<file path="src/rtl/cache_mem_arbiter_if.sv">
// Bundle carrying the I-cache, D-cache and memory-side signals of cache_mem_arbiter.
// The master modport is the arbiter's view. The slave modport is the caches/memory view.
interface cache_mem_arbiter_if #(
  parameter int LINE_ADDR_LEN = 3
);
  logic                     ic_req;
  logic [31:0]              ic_addr;
  logic                     ic_gnt;
  logic                     ic_rvalid;
  logic [31:0]              ic_rdata;
  logic                     ic_done;

  logic                     dc_req;
  logic                     dc_we;
  logic [31:0]              dc_addr;
  logic [31:0]              dc_wdata;
  logic                     dc_gnt;
  logic                     dc_rvalid;
  logic [31:0]              dc_rdata;
  logic                     dc_done;

  logic [LINE_ADDR_LEN-1:0] xfer_idx;

  logic                     mem_req;
  logic                     mem_we;
  logic [31:0]              mem_addr;
  logic [31:0]              mem_wdata;
  logic [31:0]              mem_rdata;
  logic                     mem_ack;

  modport master (
    input  ic_req, ic_addr, dc_req, dc_we, dc_addr, dc_wdata, mem_rdata, mem_ack,
    output ic_gnt, ic_rvalid, ic_rdata, ic_done,
    output dc_gnt, dc_rvalid, dc_rdata, dc_done,
    output xfer_idx, mem_req, mem_we, mem_addr, mem_wdata
  );

  modport slave (
    output ic_req, ic_addr, dc_req, dc_we, dc_addr, dc_wdata, mem_rdata, mem_ack,
    input  ic_gnt, ic_rvalid, ic_rdata, ic_done,
    input  dc_gnt, dc_rvalid, dc_rdata, dc_done,
    input  xfer_idx, mem_req, mem_we, mem_addr, mem_wdata
  );
endinterface

</file>
<file path="src/rtl/cache_mem_arbiter.sv">
// Two-client line arbiter that lets the I-cache and D-cache share one word-wide memory port.
// Option ARB_ROUND_ROBIN_EN makes ties alternate. Without it, the D-cache wins every tie.
module cache_mem_arbiter #(
  parameter int LINE_ADDR_LEN = 3
) (
  input  logic                clk,
  input  logic                rst,
  cache_mem_arbiter_if.master bus
);
  // Purpose: serialises whole-line refills and writebacks of two caches onto one memory port.
  // Latency: grant 1 cycle after request is sampled, one beat per mem_ack, then one DONE cycle.
  // Backpressure: beats stall until mem_ack. Losing requester waits until the arbiter returns to IDLE.

  typedef enum logic [1:0] {IDLE, BUSY, DONE} state_t;

  state_t                    state, state_nxt;
  logic                      owner;
  logic                      we_q;
  logic [31:LINE_ADDR_LEN+2] line_q;
  logic [LINE_ADDR_LEN-1:0]  beat;
  logic [31:0]               ic_xfers;
  logic [31:0]               dc_xfers;
  logic                      any_req;
  logic                      pick_dc;
  logic                      last_beat;
  logic                      unused_addr_bits;

  assign any_req   = bus.ic_req | bus.dc_req;
  assign last_beat = (beat == {LINE_ADDR_LEN{1'b1}});
  assign unused_addr_bits = ^{bus.ic_addr[LINE_ADDR_LEN+1:0], bus.dc_addr[LINE_ADDR_LEN+1:0]};

`ifdef ARB_ROUND_ROBIN_EN
  logic last_owner;

  // A tie goes to whoever was not granted last. After reset, last_owner is IC, so DC wins the first tie.
  assign pick_dc = bus.dc_req & (~bus.ic_req | ~last_owner);

  always_ff @(posedge clk or posedge rst) begin
    if (rst) begin
      last_owner <= 1'b0;
    end else if (state == IDLE && any_req) begin
      last_owner <= pick_dc;
    end
  end
`else
  assign pick_dc = bus.dc_req;
`endif

  always_ff @(posedge clk or posedge rst) begin
    if (rst) begin
      state <= IDLE;
    end else begin
      state <= state_nxt;
    end
  end

  always_comb begin
    state_nxt = state;
    unique case (state)
      IDLE:    if (any_req) state_nxt = BUSY;
      BUSY:    if (bus.mem_ack && last_beat) state_nxt = DONE;
      DONE:    state_nxt = IDLE;
      default: state_nxt = IDLE;
    endcase
  end

  always_ff @(posedge clk or posedge rst) begin
    if (rst) begin
      owner    <= 1'b0;
      we_q     <= 1'b0;
      line_q   <= '0;
      beat     <= '0;
      ic_xfers <= '0;
      dc_xfers <= '0;
    end else begin
      unique case (state)
        IDLE: begin
          if (any_req) begin
            owner  <= pick_dc;
            we_q   <= pick_dc & bus.dc_we;
            line_q <= pick_dc ? bus.dc_addr[31:LINE_ADDR_LEN+2] : bus.ic_addr[31:LINE_ADDR_LEN+2];
            beat   <= '0;
          end
        end
        BUSY: begin
          if (bus.mem_ack) beat <= beat + 1'b1;
        end
        DONE: begin
          if (owner) dc_xfers <= dc_xfers + 32'd1;
          else       ic_xfers <= ic_xfers + 32'd1;
        end
        default: ;
      endcase
    end
  end

  assign bus.xfer_idx = beat;

  always_comb begin
    bus.ic_gnt    = 1'b0;
    bus.ic_rvalid = 1'b0;
    bus.ic_rdata  = '0;
    bus.ic_done   = 1'b0;
    bus.dc_gnt    = 1'b0;
    bus.dc_rvalid = 1'b0;
    bus.dc_rdata  = '0;
    bus.dc_done   = 1'b0;
    bus.mem_req   = 1'b0;
    bus.mem_we    = 1'b0;
    bus.mem_addr  = '0;
    bus.mem_wdata = '0;
    unique case (state)
      BUSY: begin
        bus.ic_gnt   = ~owner;
        bus.dc_gnt   = owner;
        bus.mem_req  = 1'b1;
        bus.mem_we   = we_q;
        bus.mem_addr = {line_q, beat, 2'b00};
        if (we_q) begin
          bus.mem_wdata = bus.dc_wdata;
        end else if (owner) begin
          bus.dc_rvalid = bus.mem_ack;
          bus.dc_rdata  = bus.mem_rdata;
        end else begin
          bus.ic_rvalid = bus.mem_ack;
          bus.ic_rdata  = bus.mem_rdata;
        end
      end
      DONE: begin
        bus.ic_gnt  = ~owner;
        bus.dc_gnt  = owner;
        bus.ic_done = ~owner;
        bus.dc_done = owner;
      end
      default: ;
    endcase
  end
endmodule

</file>
<file path="src/flat_wrapper.sv">
// flat-port wrapper written by rule: the top's interface ports become plain ports
module cache_mem_arbiter_flat 
#(
  parameter int LINE_ADDR_LEN = 3
)
  (clk, rst, bus_ic_req, bus_ic_addr, bus_dc_req, bus_dc_we, bus_dc_addr, bus_dc_wdata, bus_mem_rdata, bus_mem_ack, bus_ic_gnt, bus_ic_rvalid, bus_ic_rdata, bus_ic_done, bus_dc_gnt, bus_dc_rvalid, bus_dc_rdata, bus_dc_done, bus_xfer_idx, bus_mem_req, bus_mem_we, bus_mem_addr, bus_mem_wdata);
  cache_mem_arbiter_if #(.LINE_ADDR_LEN(LINE_ADDR_LEN)) bus_i ();
  input  logic clk;
  input  logic rst;
  input wire logic [$bits(bus_i.ic_req)-1:0] bus_ic_req;
  input wire logic [$bits(bus_i.ic_addr)-1:0] bus_ic_addr;
  input wire logic [$bits(bus_i.dc_req)-1:0] bus_dc_req;
  input wire logic [$bits(bus_i.dc_we)-1:0] bus_dc_we;
  input wire logic [$bits(bus_i.dc_addr)-1:0] bus_dc_addr;
  input wire logic [$bits(bus_i.dc_wdata)-1:0] bus_dc_wdata;
  input wire logic [$bits(bus_i.mem_rdata)-1:0] bus_mem_rdata;
  input wire logic [$bits(bus_i.mem_ack)-1:0] bus_mem_ack;
  output wire logic [$bits(bus_i.ic_gnt)-1:0] bus_ic_gnt;
  output wire logic [$bits(bus_i.ic_rvalid)-1:0] bus_ic_rvalid;
  output wire logic [$bits(bus_i.ic_rdata)-1:0] bus_ic_rdata;
  output wire logic [$bits(bus_i.ic_done)-1:0] bus_ic_done;
  output wire logic [$bits(bus_i.dc_gnt)-1:0] bus_dc_gnt;
  output wire logic [$bits(bus_i.dc_rvalid)-1:0] bus_dc_rvalid;
  output wire logic [$bits(bus_i.dc_rdata)-1:0] bus_dc_rdata;
  output wire logic [$bits(bus_i.dc_done)-1:0] bus_dc_done;
  output wire logic [$bits(bus_i.xfer_idx)-1:0] bus_xfer_idx;
  output wire logic [$bits(bus_i.mem_req)-1:0] bus_mem_req;
  output wire logic [$bits(bus_i.mem_we)-1:0] bus_mem_we;
  output wire logic [$bits(bus_i.mem_addr)-1:0] bus_mem_addr;
  output wire logic [$bits(bus_i.mem_wdata)-1:0] bus_mem_wdata;
  assign bus_i.ic_req = bus_ic_req;
  assign bus_i.ic_addr = bus_ic_addr;
  assign bus_i.dc_req = bus_dc_req;
  assign bus_i.dc_we = bus_dc_we;
  assign bus_i.dc_addr = bus_dc_addr;
  assign bus_i.dc_wdata = bus_dc_wdata;
  assign bus_i.mem_rdata = bus_mem_rdata;
  assign bus_i.mem_ack = bus_mem_ack;
  assign bus_ic_gnt = bus_i.ic_gnt;
  assign bus_ic_rvalid = bus_i.ic_rvalid;
  assign bus_ic_rdata = bus_i.ic_rdata;
  assign bus_ic_done = bus_i.ic_done;
  assign bus_dc_gnt = bus_i.dc_gnt;
  assign bus_dc_rvalid = bus_i.dc_rvalid;
  assign bus_dc_rdata = bus_i.dc_rdata;
  assign bus_dc_done = bus_i.dc_done;
  assign bus_xfer_idx = bus_i.xfer_idx;
  assign bus_mem_req = bus_i.mem_req;
  assign bus_mem_we = bus_i.mem_we;
  assign bus_mem_addr = bus_i.mem_addr;
  assign bus_mem_wdata = bus_i.mem_wdata;
  cache_mem_arbiter #(.LINE_ADDR_LEN(LINE_ADDR_LEN)) u_core (.clk(clk), .rst(rst), .bus(bus_i));
endmodule
</file>
<file path="config.mk">
export PLATFORM = ihp-sg13g2
export DESIGN_NAME = cache_mem_arbiter_flat
export DESIGN_NICKNAME = d
export VERILOG_FILES = /design/src/rtl/cache_mem_arbiter_if.sv /design/src/rtl/cache_mem_arbiter.sv /design/src/flat_wrapper.sv
export SDC_FILE = /design/constraint.sdc
export NUM_CORES = 1
export LEC_CHECK = 0
export ABC_CLOCK_PERIOD_IN_PS = 2600
export BUFFER_PORTS_ARGS = -buffer_cell sg13g2_buf_4
export CAP_MARGIN = 20
export CORE_ASPECT_RATIO = 1.2
export CORE_MARGIN = 35
export CORE_UTILIZATION = 43
export CTS_CLUSTER_SIZE = 4
export DETAILED_ROUTE_END_ITERATION = 10
export GPL_ROUTABILITY_DRIVEN = 0
export PLACE_DENSITY = 0.86
export RECOVER_POWER = 50
export SYNTH_ARGS = -nofsm -noshare
export SYNTH_HDL_FRONTEND = slang
export SYNTH_SLANG_ARGS = --single-unit
</file>
<file path="constraint.sdc">
create_clock -name clk -period 2.6 [get_ports clk]
set_input_delay 0.26 -clock clk [delete_from_list [all_inputs] [get_ports clk]]
set_output_delay 0.26 -clock clk [all_outputs]
set_load 0.05 [all_outputs]
</file>
==> results of run 1 <==
power by group through the flow:
stage	Clock, uW	Combinational [uW]	Sequential (uW)
5_1_grt	271	3930	1190
2_1_floorplan	0	2470	1180
6_report	248	3750	1170
3_5_place_dp	0	3910	1180
3_3_place_gp	0	3870	1170
4_1_cts	252	3920	1170
sequential cells by signal, indices dropped and copies added (netlist names):
name and flops:
u_core.state 2, u_core.line_q 27, u_core.owner 1, u_core.bus.xfer_idx 3
u_core.we_q 1
logic make-up (layout without fill, tap and decap cells):
group	after synthesis	in the layout	synth area share, %
flip-flops	34	34	35.8
other	1	2	0.156
AND/OR/NAND/NOR	181	181	31.7
AO/OA/AOI/OAI	10	10	2.34
buffers and inverters	29	315	8.19
multiplexers	56	56	21.8
worst max-delay path: stages, from the launching register on:
cell      delay [ns]
dfrbpq_1        0.22
nand2b_1        0.18
nor2_1          0.22
buf_1           0.20
buf_1           0.18
buf_1           0.17
and2_1          0.12
buf_4           0.13
cell usage in the layout, fill, tap and decap left out, types with 2 or more instances in the layout:
cell / Yosys / final
nor2_1: 70 / 72
a21o_1: 3 / 3
inv_1: 4 / 11
a21oi_1: 4 / 4
nand2b_1: 2 / 3
nand2_1: 35 / 35
tielo: 1 / 2
mux2_1: 56 / 56
buf_4: 1 / 234
buf_1: 9 / 68
dfrbpq_1: 34 / 34
dlygate4sd2_1: 0 / 2
and2_1: 64 / 64
area by class of cell:
cell class	instances	area share [%]
Timing Repair Buffer	295	46.0
Clock inverter	6	0.396
Inverter	5	0.330
Clock buffer	9	1.58
Multi-Input combinational cell	247	31.4
Sequential cell	34	20.2
Tie cell	2	0.176
per-stage QoR:
step	util [%]	instances	area (um^2)	hold WS, ns
floorplan	-	312	4660	0.273
global placement	80.4	583	8340	0.287
global route	79.5	598	8240	0.218
detailed placement	80.4	583	8340	0.308
CTS	82.0	598	8500	0.210
finish	79.5	598	8240	0.215
worst max path at each step:
stage	to	slack, ns	cells after the start
after global placement	bus_mem_wdata[22]	1.10	7
after global routing	bus_mem_wdata[22]	0.54	7
final	bus_mem_wdata[30]	0.71	7
after floorplan	bus_dc_rdata[10]	1.42	5
after detailed placement	bus_mem_wdata[30]	1.06	7
after CTS	bus_mem_wdata[30]	0.82	7
routing by layer:
metal | part of all wire (%) | vias to the layer above
Metal1 | - | 1585
Metal5 | 0.23 | -
Metal2 | 43 | 1350
Metal4 | 0.39 | 2
Metal3 | 56 | 37
==> flow_summary.ini, run 1 <==
[status]
status = complete, no violations

[routing]
wl_metal2_mm = 9.39
drtIter0Drc = 106
drc = 0
wl_per_cell_um = 36.1
wl_metal3_mm = 12.1
first_pass_iters = 4
routed_wirelength_mm = 21.6
antenna_left = 0
via_count = 2974
wl_metal4_um = 85
avgViaCountPerCell = 4.97

[sta]
timing_hold_violations_final = 0
min_period_over_period_pct = 72.8
worst_pin_slew_ns = 0.292
max_freq_mhz = 528
drv_fanout = 0
tns_ns = 0
fin_skew_ns = 0.00269
setup_viol = 0
min_period_ns = 1.89
drv_slew = 0
setup_ws_ns = 0.706
grt_setup_unrepaired = no
relSlewSlack_pct = 88.3

[layout]
synthToLayoutAreaGrowth_pct = 77.2
num_antenna_cells = 0
regArea_mm2 = 0.00167
multiInputGateArea_mm2 = 0.00259
final_layout_size_suffix_gt1_share_pct = 39.1
fillCellCount = 469
nets = 728

[hold_path]
whs_endpoint = u_core.we_q
min_path_cells = 3
hp-class = in -> reg
min_from = bus_dc_we

[placement]
place_hpwl_mm = 20.0
numPortBuffers = 260
pre_cts_slack_ns = 1.06

[synthesis]
ys_ff_latch = 34
yosys-top-cells-area = dfrbpq_1 (36%), mux2_1 (22%), and2_1 (12%), nor2_1 (11%), nand2_1 (5.5%)
yosys-top-cells-count = nor2_1 (70), and2_1 (64), mux2_1 (56), nand2_1 (35), dfrbpq_1 (34)
synth_top_area_cell = dfrbpq_1
netlist_area_mm2 = 0.00465
synth_flop_cell = dfrbpq_1
syn_avg_cell_area_um2 = 15.0
yosysMostFrequentCell = nor2_1
yosys_warnings = 1
ys_types = 28
synthDominantCellAreaShare_pct = 35.8
yosysSeqAreaShare_pct = 35.8
synth_cells = 311

[global_route]
grt_use_metal3_pct = 17.7
track_usage_pct = 8.97
use_metal2_pct = 18.1
antenna_found_initial = 0
top_usage_layer = Metal2
grt_pass1_wl_mm = 27.7
grt_max_degree = 9
gr-total-overflow = 0
metal4_usage_pct = 0
grt_pass1_vias = 2996

[power_and_ir_drop]
intPower_uw = 2500
power_density_mw_per_mm2 = 626
clkPwrFrac_pct = 4.8
combPwrFrac_pct = 72.6
ir_drop_mv = 6.49
p_seq_share_pct = 22.6
cellLeakagePower_uw = 0.214
power.share.switching_pct = 51.5
p_sw_uw = 2660
power_uw = 5160

[floorplan]
core-area_mm2 = 0.0104
fp.dieArea_mm2 = 0.0303
die_y_um = 184
ioPinCount = 273
rows = 29
tap-cell-count = 0
start_util_pct = 44.9
fp.dieW_um = 165

[worst_setup_path]
cp.required_ns = 2.34
timing.rr.start = u_core.state[0]
cp-start-kind = flip-flop
ff2ff_path_depth = 4
cp_max_fo = 8
end_kind = primary output
critPathKind = reg -> out
worst_ep_arrival_time_ns = 1.63
ff2ff_setup_slack_ns = 1.33
crit_path_start = u_core.state[0]
reg2reg_to = u_core.line_q[24]

[cts]
cts_setup_buffers = 0
post_cts_resized = 0
clk_latency_ns = 0.21
hold_buffers = 0
h-tree-depth = 3
cts_tree = done
ctsRootBufferMaster = buf_4
clk_pin_slew_ns = 0.04
clock_path_buffers = 2
cts.sinks = 34
numCtsBuffers = 9

[run]
maxCapViolations = 0
(Power assumes the default switching activity.)
==> run 2: changes to the inputs <==
ABC_AREA = 1   (was unset)
ABC_CLOCK_PERIOD_IN_PS = 1900   (was 2600)
CORE_UTILIZATION = 40   (was 43)
PLACE_DENSITY = 0.8   (was 0.86)
clock period = 1.9 ns   (was 2.6 ns; I/O delays follow)
==> run 2 against run 1 <==
  * Final area increased by 3.0%
  * Largest cell class unchanged
  * Sequential share of layout area decreased by 0.60 points
  * Area after synthesis increased by 1.4%
  * Clock skew decreased by 0.00060 ns
  * Flip-flop and latch count unchanged
==> flow_summary.ini, run 2 <==
[worst_setup_path]
max_stage_delay_ns = 0.18
end_kind = primary output
cpLargestDelayFamily = buffers and inverters
critPathKind = reg -> out
crit_chain = inv_1 -> nor2_2 -> inv_4 -> buf_1 -> nor2_2 -> inv_2 -> buf_1 -> buf_1 -> nor2b_1 -> buf_4
ff2ff_path_depth = 5
crit_top_cell = buf_1
cp.required_ns = 1.71
worst-path-buf-inv = 7
worst_ep_arrival_time_ns = 1.46
cp_max_fo = 8
endpoint = bus_mem_wdata[9]
cp-start-kind = flip-flop
cpMaxStageDelayCell = dfrbpq_1
cp.depth = 10
timing.rr.start = u_core.state[1]
reg2reg_to = u_core.line_q[12]
crit_path_start = u_core.state[0]
ff2ff_setup_slack_ns = 0.78

[hold_path]
hp-class = in -> reg

[sta]
tns_ns = 0
worst_pin_slew_ns = 0.271
fin_skew_ns = 0.00209
min_period_over_period_pct = 86.7
setup_viol = 0
drv_fanout = 0
grt_setup_unrepaired = no
min_period_ns = 1.65
drv_slew = 0
max_freq_mhz = 607
timing_hold_violations_final = 0
relSlewSlack_pct = 89.2
timing.hold.ws_ns = 0.152

[power_and_ir_drop]
clkPwrFrac_pct = 6.0
power_density_mw_per_mm2 = 699
cellLeakagePower_uw = 0.244
p_seq_share_pct = 26.0
ir_drop_mv = 8.50
combPwrFrac_pct = 68.0
power.share.switching_pct = 51.7
intPower_uw = 2870
p_sw_uw = 3070

[routing]
maxUsedRoutingLayer = Metal4
via_count = 3565
drc = 0
drtIter0Drc = 130
wl_metal3_mm = 11.7
antenna_left = 0
first_pass_iters = 4
avgViaCountPerCell = 5.12
wl_per_cell_um = 32.6
wl_metal2_mm = 10.8
wl_metal4_um = 225
routed_wirelength_mm = 22.7

[cts]
cts_setup_buffers = 0
hold_buffers = 0
clock_path_buffers = 2
clk_latency_ns = 0.22
cts.sinks = 34
cts_tree = done
clk_pin_slew_ns = 0.04
numCtsBuffers = 9
ctsRootBufferMaster = buf_4
h-tree-depth = 3
post_cts_resized = 0

[synthesis]
yosys-top-cells-area = dfrbpq_1 (35%), nor3_1 (13%), o21ai_1 (11%), nor2b_1 (7.9%), nand2_1 (6.2%)
ys_ff_latch = 34
yosysMostFrequentCell = nor3_1
synth_flop_cell = dfrbpq_1
ys_types = 18
yosys_warnings = 1
synthDominantCellAreaShare_pct = 35.3
syn_avg_cell_area_um2 = 11.9
synth_cells = 398
yosys-top-cells-count = nor3_1 (67), o21ai_1 (59), inv_1 (52), nor2b_1 (41), nand2_1 (40)
synth_top_area_cell = dfrbpq_1
netlist_area_mm2 = 0.00472
yosysSeqAreaShare_pct = 35.3

[status]
status = complete, no violations

[global_route]
track_usage_pct = 9.02
antenna_found_initial = 0
gr-total-overflow = 0
grt_pass1_wl_mm = 30.2
grt_max_degree = 9
grt_pass1_vias = 3451

[placement]
place_hpwl_mm = 20.8
numPortBuffers = 260

[layout]
regMostFlops = u_core.line_q
largest_register_ffs = 27
nets = 826
synthToLayoutAreaGrowth_pct = 80.1
final_core_util_pct = 75.8
final_layout_size_suffix_gt1_share_pct = 35.5
final_common_cell = buf_4
final_cell_mix = buf_4 (233), buf_1 (91), nor3_1 (67), o21ai_1 (59), inv_1 (58)
fillCellCount = 570
num_antenna_cells = 0

[floorplan]
start_util_pct = 42.1
fp.dieArea_mm2 = 0.0320
core-area_mm2 = 0.0112
rows = 30
tap-cell-count = 0
ioPinCount = 273
fp.dieW_um = 169
die_y_um = 189

[run]
maxCapViolations = 0
==> run 2: cell types whose count changed after synthesis, moves of 8 or more <==
cell      change
nor2b_1      +40
buf_4         +8
nor2_1       -50
o21ai_1      +58
and2_1       -64
buf_1        +14
nand2b_1     +26
inv_1        +48
mux2_1       -56
nor3_1       +66
nor2b_2      +10
==> run 2: power by group through the flow <==
| stage | Combinational, uW | Clock, uW | Sequential, uW |
|---|---|---|---|
| finish | 4030 | 356 | 1550 |
| global route | 4260 | 397 | 1560 |
| CTS | 4240 | 365 | 1550 |
| detailed placement | 4230 | 0 | 1560 |
| global placement | 4170 | 0 | 1550 |
| floorplan | 2540 | 0 | 1560 |
==> run 2: cells by family (layout without fill, tap and decap cells) <==
family / Yosys count / in the layout / synth area share (%)
buffers and inverters: 88 / 385 / 13.1
and+or+nand+nor: 213 / 213 / 39.5
AOI/OAI and AO/OA: 62 / 62 / 11.9
DFF: 34 / 34 / 35.3
other: 1 / 2 / 0.154
==> run 2: area by class of cell <==
cell class | instances | area (um^2) | area share (%)
Timing Repair Buffer | 316 | 3930 | 46.2
Inverter | 54 | 301 | 3.55
Sequential cell | 34 | 1670 | 19.6
Clock inverter | 6 | 32.7 | 0.384
Clock buffer | 9 | 131 | 1.54
Tie cell | 2 | 14.5 | 0.171
Multi-Input combinational cell | 275 | 2420 | 28.5
==> run 2: how the worst min path moves through the flow <==
stage                      start                endpoint  slack [ns]  depth (start not counted)
2_1_floorplan  u_core.line_q[10]       u_core.line_q[10]        0.27                          2
3_3_place_gp   u_core.line_q[14]       u_core.line_q[14]        0.28                          2
3_5_place_dp   u_core.line_q[18]       u_core.line_q[18]        0.28                          2
4_1_cts              bus_mem_ack  u_core.bus.xfer_idx[0]        0.14                          3
5_1_grt                bus_dc_we             u_core.we_q        0.13                          3
6_report             bus_mem_ack  u_core.bus.xfer_idx[0]        0.15                          3
==> run 2: worst min-delay path, delay by kind of cell <==
family | cells | cell delay, ns
buf+inv | 1 | 0.06
simple gates | 1 | 0.04
compound gates | 1 | 0.04
==> run 2: metal layers <==
metal   track usage [%]  up-vias
Metal1                -     1870
Metal5                0        -
Metal3             16.8       46
Metal2             19.5     1649
Metal4                0        0
==> run 2: stage by stage <==
stage	setup WS, ns	total power, uW	cells	cell area, um^2
final	0.252	5930	696	8500
after global routing	0.0656	6220	696	8500
after CTS	0.165	6160	692	8720
after detailed placement	0.417	5790	677	8560
after global placement	0.507	5720	677	8560
after floorplan	0.403	4100	399	4720
==> run 3: changes to the inputs <==
ABC_AREA = unset   (was 1)
PLACE_DENSITY = 0.81   (was 0.8)
==> run 3 against run 2 <==
  * Die area is 0.85% lower
  * Clock power is 4% lower
  * Cell count is 14% lower
  * First-iteration DRC count is 2.3% lower
  * Global-route usage is 0.41 points lower
  * Combinational power is 28% higher
==> flow_summary.ini, run 3 (synthesis results as in run 1) <==
[cts]
cts.sinks = 34
clk_latency_ns = 0.21
numCtsBuffers = 9
clk_pin_slew_ns = 0.04
ctsRootBufferMaster = buf_4
cts_tree = done
post_cts_resized = 0
hold_buffers = 0
h-tree-depth = 3
cts_setup_buffers = 0
clock_path_buffers = 2

[sta]
drv_slew = 0
setup_viol = 0
drv_fanout = 0
relSlewSlack_pct = 89.0
setup_ws_ns = 0.293
tns_ns = 0
grt_setup_unrepaired = no
fin_skew_ns = 0.00215
timing_hold_violations_final = 0
max_freq_mhz = 622
worst_pin_slew_ns = 0.277
min_period_ns = 1.61
min_period_over_period_pct = 84.6

[worst_setup_path]
end_kind = primary output
crit_top_cell = buf_1
worst-path-buf-inv = 4
cp-start-kind = flip-flop
crit_path_start = u_core.state[0]
cp.depth = 7
timing.rr.start = u_core.state[0]
cp_max_fo = 8
max_stage_delay_ns = 0.21
cpLargestDelayFamily = buffers and inverters
crit_chain = nand2b_1 -> inv_2 -> buf_1 -> buf_1 -> nand2_1 -> nor2_1 -> buf_4
cp.required_ns = 1.71
worst_ep_arrival_time_ns = 1.42
cpMaxStageDelayCell = dfrbpq_1
critPathKind = reg -> out
ff2ff_path_depth = 4

[routing]
wl_metal3_mm = 11.9
drtIter0Drc = 127
wl_per_cell_um = 35.5
wl_metal4_um = 211
wl_metal2_mm = 9.18
antenna_left = 0
routed_wirelength_mm = 21.3
avgViaCountPerCell = 4.91
via_count = 2950
maxUsedRoutingLayer = Metal4
drc = 0
first_pass_iters = 4

[floorplan]
rows = 30
ioPinCount = 273
core-area_mm2 = 0.0112
tap-cell-count = 0
fp.dieArea_mm2 = 0.0317
die_y_um = 188
fp.dieW_um = 168
start_util_pct = 41.7

[layout]
synthToLayoutAreaGrowth_pct = 77.8
design_area_mm2 = 0.00827
nets = 731
num_antenna_cells = 0
regMostFlops = u_core.line_q
largest_register_ffs = 27
final_layout_size_suffix_gt1_share_pct = 39.4
final_cell_mix = buf_4 (235), nor2_1 (71), buf_1 (71), and2_1 (64), mux2_1 (56)
final_common_cell = buf_4

[hold_path]
min_from = bus_mem_ack
min_path_cells = 2
hp-class = in -> reg

[power_and_ir_drop]
p_seq_share_pct = 22.5
p_sw_uw = 3640
ir_drop_mv = 11.8
power.share.switching_pct = 51.4
cellLeakagePower_uw = 0.258
clkPwrFrac_pct = 4.8
intPower_uw = 3430
combPwrFrac_pct = 72.7
power_density_mw_per_mm2 = 855

[global_route]
gr-total-overflow = 0
grt_pass1_wl_mm = 28.5
antenna_found_initial = 0
track_usage_pct = 8.61
grt_max_degree = 9
grt_pass1_vias = 2996

[status]
status = complete, no violations

[placement]
place_hpwl_mm = 19.9
numPortBuffers = 260
pre_cts_slack_ns = 0.580
place_area_mm2 = 0.00836

[run]
maxCapViolations = 0
==> run 3: changes by cell type in the layout (fill, tap and decap cells not counted), sizes merged, moves of 49 or more <==
| cell | previous run | this run |
|---|---|---|
| nor3 | 67 | 1 |
| and2 | 0 | 64 |
| o21ai | 59 | 1 |
| mux2 | 0 | 56 |
| nor2b | 51 | 1 |
| inv | 60 | 11 |
| nor2 | 23 | 72 |
==> run 3: path summary, 6_finish.rpt <==
kind,slack [ns],endpoint
max,0.29,bus_dc_rdata[17]
min,0.16,u_core.state[1]
max reg2reg,0.70,u_core.line_q[14]
min reg2reg,0.30,u_core.state[0]
max in group asynchronous,1.04,u_core.bus.xfer_idx[0]
min in group asynchronous,0.36,u_core.line_q[16]
==> run 3: layout make-up <==
type | instances | area [um^2]
inverters | 5 | 29.0
flip-flops and latches | 34 | 1670
repair buffers | 298 | 3810
fillers | 544 | 2890
clock inverters | 6 | 32.7
clock buffers | 9 | 131
multi-input cells | 247 | 2590
tie cells | 2 | 14.5
==> run 3: metrics by stage <==
| stage | std cells | utilization, % | hold WS, ns | power [uW] |
|---|---|---|---|---|
| CTS | 601 | 76.4 | 0.144 | 7330 |
| global placement | 586 | 74.9 | 0.289 | 6890 |
| detailed placement | 586 | 74.9 | 0.299 | 6970 |
| finish | 601 | 74.1 | 0.155 | 7070 |
| floorplan | 312 | - | 0.273 | 4990 |
| global route | 601 | 74.1 | 0.140 | 7390 |
==> run 3: routing by layer <==
metal / up-vias / global-route usage, %
Metal4: 0 / 0
Metal5: - / 0
Metal3: 31 / 17.1
Metal1: 1590 / -
Metal2: 1329 / 17.2
==> run 3: power by group through the flow <==
stage	Combinational (uW)	Clock (uW)	Sequential, uW
3_3_place_gp	5290	0	1600
4_1_cts	5370	351	1600
5_1_grt	5390	383	1620
6_report	5140	342	1590
2_1_floorplan	3380	0	1610
3_5_place_dp	5360	0	1610
